$ cat config.mk
export PLATFORM = asap7
export DESIGN_NAME = axi4lite_wb_bridge
export DESIGN_NICKNAME = d
export VERILOG_FILES = /design/src/rtl/axi4lite_wb_bridge.sv
export SDC_FILE = /design/constraint.sdc
export NUM_CORES = 1
export LEC_CHECK = 0
export ABC_CLOCK_PERIOD_IN_PS = 550
export BUFFER_PORTS_ARGS = -buffer_cell BUFx2_ASAP7_75t_R
export CORE_MARGIN = 1
export CORE_UTILIZATION = 54
export CORNER = WC
export DETAILED_ROUTE_END_ITERATION = 10
export GPL_ROUTABILITY_DRIVEN = 0
export HOLD_SLACK_MARGIN = 6.0
export PLACE_DENSITY = 0.82
export SETUP_SLACK_MARGIN = 15.0
export SLEW_MARGIN = 20
export SYNTH_ARGS = -nofsm -noshare
export SYNTH_HDL_FRONTEND = slang
export SYNTH_SLANG_ARGS = --single-unit
$ cat constraint.sdc
# times in ps, capacitances in fF
create_clock -name clk_i -period 550 [get_ports clk_i]
set_input_delay 27.5 -clock clk_i [delete_from_list [all_inputs] [get_ports clk_i]]
set_output_delay 27.5 -clock clk_i [all_outputs]
set_load 2 [all_outputs]
$ cat src/rtl/axi4lite_wb_bridge.sv
// AXI4-lite responder that turns each AXI4-lite transaction into a single
// Wishbone pipelined-mode initiator cycle, one transaction outstanding.
module axi4lite_wb_bridge #(
    parameter int ADDR_WIDTH = 3,
    parameter int TIMEOUT    = 255
) (
    input  logic                  clk_i,
    input  logic                  rst_i,
    input  logic                  awvalid_i,
    output logic                  awready_o,
    input  logic [ADDR_WIDTH-1:0] awaddr_i,
    input  logic [2:0]            awprot_i,
    input  logic                  wvalid_i,
    output logic                  wready_o,
    input  logic [31:0]           wdata_i,
    input  logic [3:0]            wstrb_i,
    output logic                  bvalid_o,
    input  logic                  bready_i,
    output logic [1:0]            bresp_o,
    input  logic                  arvalid_i,
    output logic                  arready_o,
    input  logic [ADDR_WIDTH-1:0] araddr_i,
    input  logic [2:0]            arprot_i,
    output logic                  rvalid_o,
    input  logic                  rready_i,
    output logic [31:0]           rdata_o,
    output logic [1:0]            rresp_o,
    output logic                  wb_cyc_o,
    output logic                  wb_stb_o,
    output logic [ADDR_WIDTH-3:0] wb_adr_o,
    output logic [3:0]            wb_sel_o,
    output logic                  wb_we_o,
    output logic [31:0]           wb_dat_o,
    input  logic                  wb_ack_i,
    input  logic                  wb_err_i,
    input  logic                  wb_rty_i,
    input  logic                  wb_stall_i,
    input  logic [31:0]           wb_dat_i
);

    localparam int CW = (TIMEOUT > 1) ? $clog2(TIMEOUT + 1) : 1;

    typedef enum logic [1:0] {IDLE, REQ, WAIT, RESP} state_t;

    state_t                state;
    logic                  aw_full, w_full, ar_full;
    logic [ADDR_WIDTH-1:0] aw_addr, ar_addr;
    logic [31:0]           w_data;
    logic [3:0]            w_strb;
    logic                  cur_write;
    logic                  prefer_write;
    logic [CW-1:0]         cnt;

    logic                  aw_hs, w_hs, ar_hs;
    logic                  wr_elig, rd_elig, pick_write;
    logic [ADDR_WIDTH-1:0] aw_addr_n, ar_addr_n;
    logic [31:0]           w_data_n;
    logic [3:0]            w_strb_n;
    logic                  in_cyc, term, done_ok, timeout_hit, abort, finish, resp_err;
    logic                  unused;

    assign awready_o = ~aw_full;
    assign wready_o  = ~w_full;
    assign arready_o = ~ar_full;

    assign aw_hs = awvalid_i & ~aw_full;
    assign w_hs  = wvalid_i & ~w_full;
    assign ar_hs = arvalid_i & ~ar_full;

    // Eligibility looks through an incoming handshake so a request can start
    // on the same edge that completes its capture.
    assign wr_elig    = (aw_full | aw_hs) & (w_full | w_hs);
    assign rd_elig    = ar_full | ar_hs;
    assign pick_write = wr_elig & (~rd_elig | prefer_write);

    assign aw_addr_n = aw_full ? aw_addr : awaddr_i;
    assign ar_addr_n = ar_full ? ar_addr : araddr_i;
    assign w_data_n  = w_full ? w_data : wdata_i;
    assign w_strb_n  = w_full ? w_strb : wstrb_i;

    assign in_cyc      = (state == REQ) || (state == WAIT);
    assign term        = wb_ack_i | wb_err_i | wb_rty_i;
    // Terminations only count once the strobe has been accepted.
    assign done_ok     = term && ((state == WAIT) || ((state == REQ) && !wb_stall_i));
    assign timeout_hit = (TIMEOUT != 0) && ({{(32-CW){1'b0}}, cnt} == 32'(TIMEOUT - 1));
    assign abort       = in_cyc && !done_ok && timeout_hit;
    assign finish      = done_ok | abort;
    assign resp_err    = abort | wb_err_i | wb_rty_i;

    assign unused = ^{awprot_i, arprot_i, aw_addr_n[1:0], ar_addr_n[1:0]};

    // Capture buffer occupancy: set on handshake, cleared when the served request terminates.
    always_ff @(posedge clk_i) begin
        if (rst_i) begin
            aw_full <= 1'b0;
            w_full  <= 1'b0;
            ar_full <= 1'b0;
        end else begin
            if (aw_hs) aw_full <= 1'b1;
            if (w_hs)  w_full  <= 1'b1;
            if (ar_hs) ar_full <= 1'b1;
            if (finish) begin
                if (cur_write) begin
                    aw_full <= 1'b0;
                    w_full  <= 1'b0;
                end else begin
                    ar_full <= 1'b0;
                end
            end
        end
    end

    // Capture buffer contents, written only while the matching buffer is empty.
    always_ff @(posedge clk_i) begin
        if (aw_hs) aw_addr <= awaddr_i;
        if (ar_hs) ar_addr <= araddr_i;
        if (w_hs) begin
            w_data <= w_data_n;
            w_strb <= w_strb_n;
        end
    end

    // Transaction FSM with registered Wishbone and AXI response outputs.
    always_ff @(posedge clk_i) begin
        if (rst_i) begin
            state        <= IDLE;
            wb_cyc_o     <= 1'b0;
            wb_stb_o     <= 1'b0;
            bvalid_o     <= 1'b0;
            rvalid_o     <= 1'b0;
            bresp_o      <= 2'b00;
            rresp_o      <= 2'b00;
            rdata_o      <= 32'h0;
            prefer_write <= 1'b1;
            cur_write    <= 1'b0;
            cnt          <= '0;
        end else begin
            case (state)
                IDLE: begin
                    if (wr_elig || rd_elig) begin
                        state     <= REQ;
                        wb_cyc_o  <= 1'b1;
                        wb_stb_o  <= 1'b1;
                        cnt       <= '0;
                        cur_write <= pick_write;
                        wb_we_o   <= pick_write;
                        wb_adr_o  <= pick_write ? aw_addr_n[ADDR_WIDTH-1:2] : ar_addr_n[ADDR_WIDTH-1:2];
                        wb_sel_o  <= pick_write ? w_strb_n : 4'hF;
                        wb_dat_o  <= w_data_n;
                        // Fairness pointer only moves when both types competed.
                        if (wr_elig && rd_elig) prefer_write <= ~pick_write;
                    end
                end
                REQ, WAIT: begin
                    cnt <= cnt + 1'b1;
                    if (finish) begin
                        state    <= RESP;
                        wb_cyc_o <= 1'b0;
                        wb_stb_o <= 1'b0;
                        if (cur_write) begin
                            bvalid_o <= 1'b1;
                            bresp_o  <= resp_err ? 2'b10 : 2'b00;
                        end else begin
                            rvalid_o <= 1'b1;
                            rresp_o  <= resp_err ? 2'b10 : 2'b00;
                            rdata_o  <= resp_err ? 32'h0 : wb_dat_i;
                        end
                    end else if (state == REQ && !wb_stall_i) begin
                        state    <= WAIT;
                        wb_stb_o <= 1'b0;
                    end
                end
                RESP: begin
                    if ((bvalid_o && bready_i) || (rvalid_o && rready_i)) begin
                        state    <= IDLE;
                        bvalid_o <= 1'b0;
                        rvalid_o <= 1'b0;
                    end
                end
                default: state <= IDLE;
            endcase
        end
    end

endmodule

**After elaboration in Yosys (flattened, before gate mapping)**

Index checks and enable logic that the tools add are counted.

- Add/subtract/negate cells: 1
- Equality and inequality tests: 10
- Multiplexer cells: 36
- Bitwise gates (word level): 21
- Reductions and logical operators: 28

Operators with widths:

| operator | count |
|---|---|
| 32-bit 2-to-1 mux | 2 |
| 3-bit AND reduction | 7 |
| 1-bit 2-to-1 mux | 19 |
| 8-bit case mux with 2 select lines | 1 |
| 2-bit 2-to-1 mux | 5 |
| 2-bit != test (second input constant) | 5 |
| 1-bit OR | 9 |
| 8-bit by 1-bit adder with 8-bit output (second input constant) | 1 |
| 8-bit == test (second input constant) | 1 |
| 8-bit 2-to-1 mux | 1 |
| 1-bit case mux with 2 select lines | 4 |
| 4-bit AND reduction | 2 |
| 1-bit logical AND | 7 |
| 1-bit NOT | 7 |
| 3-bit 2-to-1 mux | 2 |
| 2-bit case mux with 3 select lines | 1 |
| 1-bit AND | 5 |
| 2-bit == test (second input constant) | 2 |
| 1-bit logical OR | 4 |
| 4-bit 2-to-1 mux | 1 |
| 2-bit AND reduction | 2 |
| 2-bit nonzero test | 2 |
| 3-bit != test (second input constant) | 1 |
| 2-bit by 1-bit == test with 1-bit output (second input constant) | 1 |
| 3 further kinds | 4 |

- Bits in registers: 135
- Input bits: 91
- Output and inout bits: 81
- Logic and storage cells: 118

**Logic depth before layout (Yosys ltp)**

Gate-level depths: netlist of run 1.

- Depth after elaboration: 10
- Gate-level depth with buffers: 8
- Mapped depth without buffers: 5

**Least setup slack after synthesis of run 1**

OpenSTA, ideal clock, no wires.

- Path type: flip-flop to flip-flop
- Start point: register cnt[1]
- End point: register rdata_o[23]
- Library setup time: 8.2 ps
- Arrival time: 456.6 ps
- Data required time: 541.8 ps
- Slack: 85.2 ps
- Cell stages (with the launch flop): 8
- Path buffers: 2
- Clock period less this slack: 464.8 ps
- Cells stage by stage: DFFHQNx1 > OR4x1 > OR5x1 > OR2x2 > AO21x2 > BUFx6f > AO32x1 > BUFx3

- Longest elaborated chain between the ends: 5

RTL lines:

| element | line | RTL |
|---|---|---|
| from (decl) | 52 | `logic [CW-1:0] cnt;` |
| from (signal assigned) | 155 | `cnt <= cnt + 1'b1;` |
| 8-bit == test * | 85 | `assign timeout_hit = (TIMEOUT != 0) && ({{(32-CW){1'b0}}, cnt} == 32'(TIMEOUT - 1));` |
| 1-bit logical AND * | 86 | `assign abort = in_cyc && !done_ok && timeout_hit;` |
| 1-bit OR (2 in series) | 88 | `assign resp_err = abort \| wb_err_i \| wb_rty_i;` |
| 32-bit 2-to-1 mux | 166 | `rdata_o <= resp_err ? 32'h0 : wb_dat_i;` |
| to (signal assigned) | 166 |  |
| to (decl) | 26 | `output logic [31:0] rdata_o,` |

Mark *: on every way between the ends. The rest lies on a longest branch, timed or not.
A chain may end at the register's enable or synchronous reset.

**Final worst setup path of run 1**

- Start point: register cnt[4]
- End point: register rdata_o[23]

The elaborated chain is that of the path after synthesis.

==> results.ini, run 1 <==
[power]
combPwrFrac = 0.336
p_sw_frac = 0.2865
power.total_uw = 953.3
p_seq_frac = 0.367
max-vdd-ir-drop_mv = 3.804
powerDensity_nw_per_um2 = 8286
pwr-share-clk = 0.297
p_sw_uw = 273.1
p_leak_nw = 1461
internal_power_uw = 678.7

[final_layout]
final.fill_count = 601
final_layout_size_suffix_gt1_frac = 0.5262
diodes = 0
postLayoutCellArea_um2 = 115.1
layout_commonest_cell = BUFx2
layout.nets = 1089
final_cell_mix = BUFx2 (397), DFFHQNx1 (128), INVx1 (90), AO21x1 (82), NOR2x1 (78)
utilization = 0.7725
area_growth_pct = 40.04
layout.cells.non_filler = 1101

[synth]
ys_warn_count = 1
synth_area_um2 = 82.16
yosysTopAreaCellShare = 0.4579
synth-seq-cells = 129
synth.area.top_cells = DFFHQNx1 (46%), AO21x1 (8.8%), NOR2x1 (8.3%)
avgSynthCellArea_um2 = 0.1262
yosysUniqueCellTypes = 31
syn_inst = 651
synth.yosys.seq_area_share = 0.4579
synth_area_leader_cell = DFFHQNx1

[sta]
finalSetupViolations = 0
worst_slew_pin_slew_ps = 223.4
drv_slew = 0
tns_ps = 0
max_freq_mhz = 1910
post-route-period-util = 0.9520
hold_ws_ps = 13.88
fin_skew_ps = 7.899
rsz0062_at_grt = false
fin_crit_ps = 523.6
finalHoldViolations = 0
timing.slew.headroom = 0.3020
finalWorstSetupSlack_ps = 26.38

[cts]
clk_pin_slew_ps = 21
cts.sinks = 129
numCtsBuffers = 17
cts_tree = built
h-tree-depth = 4
cts-root-buf = BUFx4
clk_latency_ps = 122
cts_max_path_buffers = 2
ctsResizeCount = 0

[route]
detail-route-antenna-nets = 0
drt-initial-drc-count = 212
drc = 0
wl_m3_um = 967
wirelength_mm = 1.956
wl_m4_um = 244
via_count = 7043
wl_per_cell_um = 1.777
wl_m2_um = 655
viasPerCell = 6.397
firstDrtPassIters = 4

[critical_path]
path_max_fanout = 34
start_kind = flip-flop
crit_required_ps = 663
arrival_ps = 636
cp_cell_sequence = OR4x1, OR5x1, OR2x2, AO21x2, AO32x1, BUFx2
crit_path_end_kind = flip-flop
critPathKind = reg -> reg
cp.buffers_inverters = 1
cp_slowest_cell = DFFHQNx1
critPathTopFamily = simple AND/OR/NAND/NOR gates
slowest_delay_ps = 106

[floorplanning]
die_x_um = 14.33
coreArea_um2 = 148.9
ioPinCount = 172
fp-row-count = 45
die_area_um2 = 205.5
die_h_um = 14.33
start_util = 0.5516

[place]
pre_cts_ws_ps = 57.68
dp_hpwl_mm = 1.130
port_buffers = 159
dp.cells = 840
place_area_um2 = 91.69

[grt]
gr-total-overflow = 0
grt_usage = 0.1107
grt_pass1_wl_mm = 3.008
grt_max_degree = 74
grt_pass1_vias = 6608

[flow_run]
drv_cap = 0

[status]
status = finished, final reports clean

[min_path]
hp-class = in -> reg

## metal layers
layer,GRT usage,vias up
M7,0,-
M6,0,0
M5,0.04225,2
M4,0.05805,105
M3,0.2180,525
M2,0.2247,3611
M1,-,2800
## state kept, by name, summed over array words and instances (netlist names)
register and count:
aw_full 1, ar_full 1, wb_we_o 1, wb_sel_o 4, bresp_o 1, ar_addr 1, rvalid_o 1, w_data 32
rdata_o 32, wb_cyc_o 1, cur_write 1, state 2, w_strb 4, prefer_write 1, rresp_o 1, bvalid_o 1
cnt 8, wb_adr_o 1, wb_dat_o 32, wb_stb_o 1, w_full 1, aw_addr 1
## final timing paths
| kind | startpoint | endpoint | slack, ps | cells past startpoint |
|---|---|---|---|---|
| setup / recovery | cnt[4] | rdata_o[23] | 26 | 6 |
| hold / removal | arvalid_i | ar_addr[2] | 14 | 5 |
| setup reg to reg | cnt[4] | rdata_o[23] | 26 | 6 |
| hold reg to reg | wb_sel_o[3] | wb_sel_o[3] | 79 | 1 |
## power by group through the flow
stage / clock network [mW] / logic [mW] / registers, mW
finish: 0.283 / 0.320 / 0.350
global route: 0.291 / 0.336 / 0.353
CTS: 0.284 / 0.309 / 0.349
detailed placement: 0 / 0.285 / 0.356
global placement: 0 / 0.281 / 0.355
floorplan: 0 / 0.226 / 0.352
## synthesized netlist by cell type (all sizes together)
master,instances
AOI211,1
OA21,45
TIELO,1
AO32,32
AO221,2
OAI22,1
OAI21,6
AOI221,1
OR5,2
OA211,5
AND3,7
AND2,6
INV,91
BUF,74
DFFHQN,129
XNOR2,2
XOR2,1
AND4,1
AOI21,13
NOR2,78
NAND2,16
AO21,84
OR3,8
AOI22,4
OR4,6
OR2,35
## logic make-up (layout without fill, tap and decap cells)
family          after synthesis  after routing  share of synthesized area
simple gates                159            159                     0.1714
flops                       129            129                     0.4579
xor+xnor                      3              3                   0.005856
compound gates              194            194                     0.2421
other cells                   1              2                  0.0005324
buf+inv                     165            524                     0.1223
## what timing repair did
action                                 4_1_cts  5_1_grt
hold buffers                               177       52
setup buffers                                0        0
endpoints found under the hold margin      122       36
## final cells by class
| class | instances | area [um^2] | area share |
|---|---|---|---|
| inverters | 91 | 3.995 | 0.03472 |
| clock buffers | 31 | 6.590 | 0.05728 |
| repair buffers | 401 | 29.57 | 0.2570 |
| multi-input cells | 356 | 34.47 | 0.2996 |
| flip-flops and latches | 129 | 37.65 | 0.3272 |
| tie cells | 2 | 0.08748 | 0.0007604 |
| clock inverters | 1 | 0.07290 | 0.0006336 |
| well taps | 90 | 2.624 | 0.02281 |
## tightest hold or removal path, cell delays in order
cell,delay (ps)
BUFx2,20
BUFx2,30
NAND2x1,15
OA21x2,36
BUFx2,26
(Power assumes the default switching activity.)
==> inputs of run 2 (changes only) <==
Settings changed: BUFFER_PORTS_ARGS -buffer_cell BUFx2_ASAP7_75t_R to -buffer_cell BUFx3_ASAP7_75t_R.
==> run 2 against run 1 <==
Against the previous run:
- first-iteration DRC count decreased by 26%
- worst hold slack got worse by 0.83 ps
- sequential share of layout area decreased by 0.28 points
==> results.ini, run 2 (synthesis gave the netlist of run 1 again) <==
[grt]
grt_pass1_vias = 6650
grt_usage = 0.1130
busiest_layer = M3
gr-total-overflow = 0
grt_pass1_wl_mm = 3.045
grt_max_degree = 74
grt.m3_usage = 0.2321
grt_use_m4 = 0.05729
gr-usage-m2 = 0.2197

[route]
drt-initial-drc-count = 156
detail-route-antenna-nets = 0
viasPerCell = 6.439
via_count = 7089
firstDrtPassIters = 4
drc = 0
wl_per_cell_um = 1.836
wirelength_mm = 2.021

[final_layout]
final_layout_size_suffix_gt1_frac = 0.5252
final.fill_count = 585
multiInputGateArea_um2 = 34.55
final_cell_mix = BUFx2 (242), BUFx3 (160), DFFHQNx1 (128), INVx1 (90), AO21x1 (83)
area_growth_pct = 41.23
postLayoutCellArea_um2 = 116.0
seq_area_um2 = 37.65
reg_top3 = rdata_o x32, w_data x32, wb_dat_o x32
layout_commonest_cell = BUFx2
layout.nets = 1091
diodes = 0

[cts]
cts.sinks = 129
numCtsBuffers = 17
cts_max_path_buffers = 2
ctsResizeCount = 0
cts_setup_buffers = 0
cts_tree = built
cts-root-buf = BUFx4
clk_pin_slew_ps = 21
clk_latency_ps = 122
h-tree-depth = 4

[critical_path]
slowest_delay_ps = 107
crit_path_end_kind = flip-flop
critPathKind = reg -> reg
reg2reg_setup_slack_ps = 21
r2r_start = cnt[4]
crit_path_start = cnt[4]
start_kind = flip-flop
path_max_fanout = 17
cp_slowest_cell = DFFHQNx1
arrival_ps = 643
crit_required_ps = 664
cp_cell_sequence = OR4x1, OR5x1, OR2x2, AO21x1, AO32x1, BUFx2

[sta]
fin_crit_ps = 528.5
max_freq_mhz = 1892
rsz0062_at_grt = false
fin_skew_ps = 7.812
worst_slew_pin_slew_ps = 249.6
drv_slew = 0
finalSetupViolations = 0
tns_ps = 0
finalHoldViolations = 0
finalWorstSetupSlack_ps = 21.50
post-route-period-util = 0.9609
timing.slew.headroom = 0.2201

[status]
status = finished, final reports clean

[min_path]
hp-class = in -> reg
hold_start = wvalid_i

[place]
port_buffers = 159
place_area_um2 = 93.88
dp_hpwl_mm = 1.125
pre_cts_ws_ps = 54.56

[floorplanning]
die_x_um = 14.33
die_h_um = 14.33
die_area_um2 = 205.5
start_util = 0.5516
coreArea_um2 = 148.9
fp-row-count = 45
ioPinCount = 172

[power]
powerDensity_nw_per_um2 = 7942
p_leak_nw = 1526
max-vdd-ir-drop_mv = 2.690

[flow_run]
drv_cap = 0

==> run 2: metrics by stage <==
stage	instances	utilization	hold slack, ps	total power [mW]
2_1_floorplan	652	-	40.23	0.5781
3_3_place_gp	840	0.6303	61.94	0.6532
3_5_place_dp	840	0.6303	62.47	0.6573
4_1_cts	1047	0.7525	-62.47	0.9081
5_1_grt	1101	0.7791	7.233	0.9479
6_report	1101	0.7791	13.05	0.9215
==> run 2: final cells by class <==
class	count	area share
sequential	129	0.3245
tap	90	0.02262
timing repair buffer	402	0.2743
clock inverter	1	0.0006283
clock buffer	29	0.04499
multi-input combinational	357	0.2978
tie	2	0.0007540
inverter	91	0.03443
==> run 2: critical path: cells and delay by family (launching register included) <==
kind | cells | cell delay [ps]
simple gates | 3 | 212
compound gates | 2 | 166
flops | 1 | 107
buf+inv | 1 | 33
==> run 2: final timing paths <==
check | endpoint | depth (start not counted)
max reg2reg | rdata_o[27] | 6
min | w_full | 4
min reg2reg | wb_sel_o[3] | 1
max | rdata_o[27] | 6
==> run 2: power breakdown <==
group | leakage, nW | internal (mW) | switching [mW] | total, mW
logic | 1040 | 0.181 | 0.157 | 0.339
clock network | 105 | 0.150 | 0.0834 | 0.233
registers | 377 | 0.319 | 0.0296 | 0.349
==> run 2: routing by layer <==
layer / part of all wire / wire length (um)
M6: 0 / 0
M5: 0.049 / 99
M4: 0.13 / 259
M3: 0.50 / 1019
M7: 0 / 0
M2: 0.32 / 642
==> run 2: what timing repair did <==
item / in CTS / in global routing
endpoints found under the setup margin: 0 / 1
hold endpoints to repair: 122 / 35
hold buffers: 177 / 53
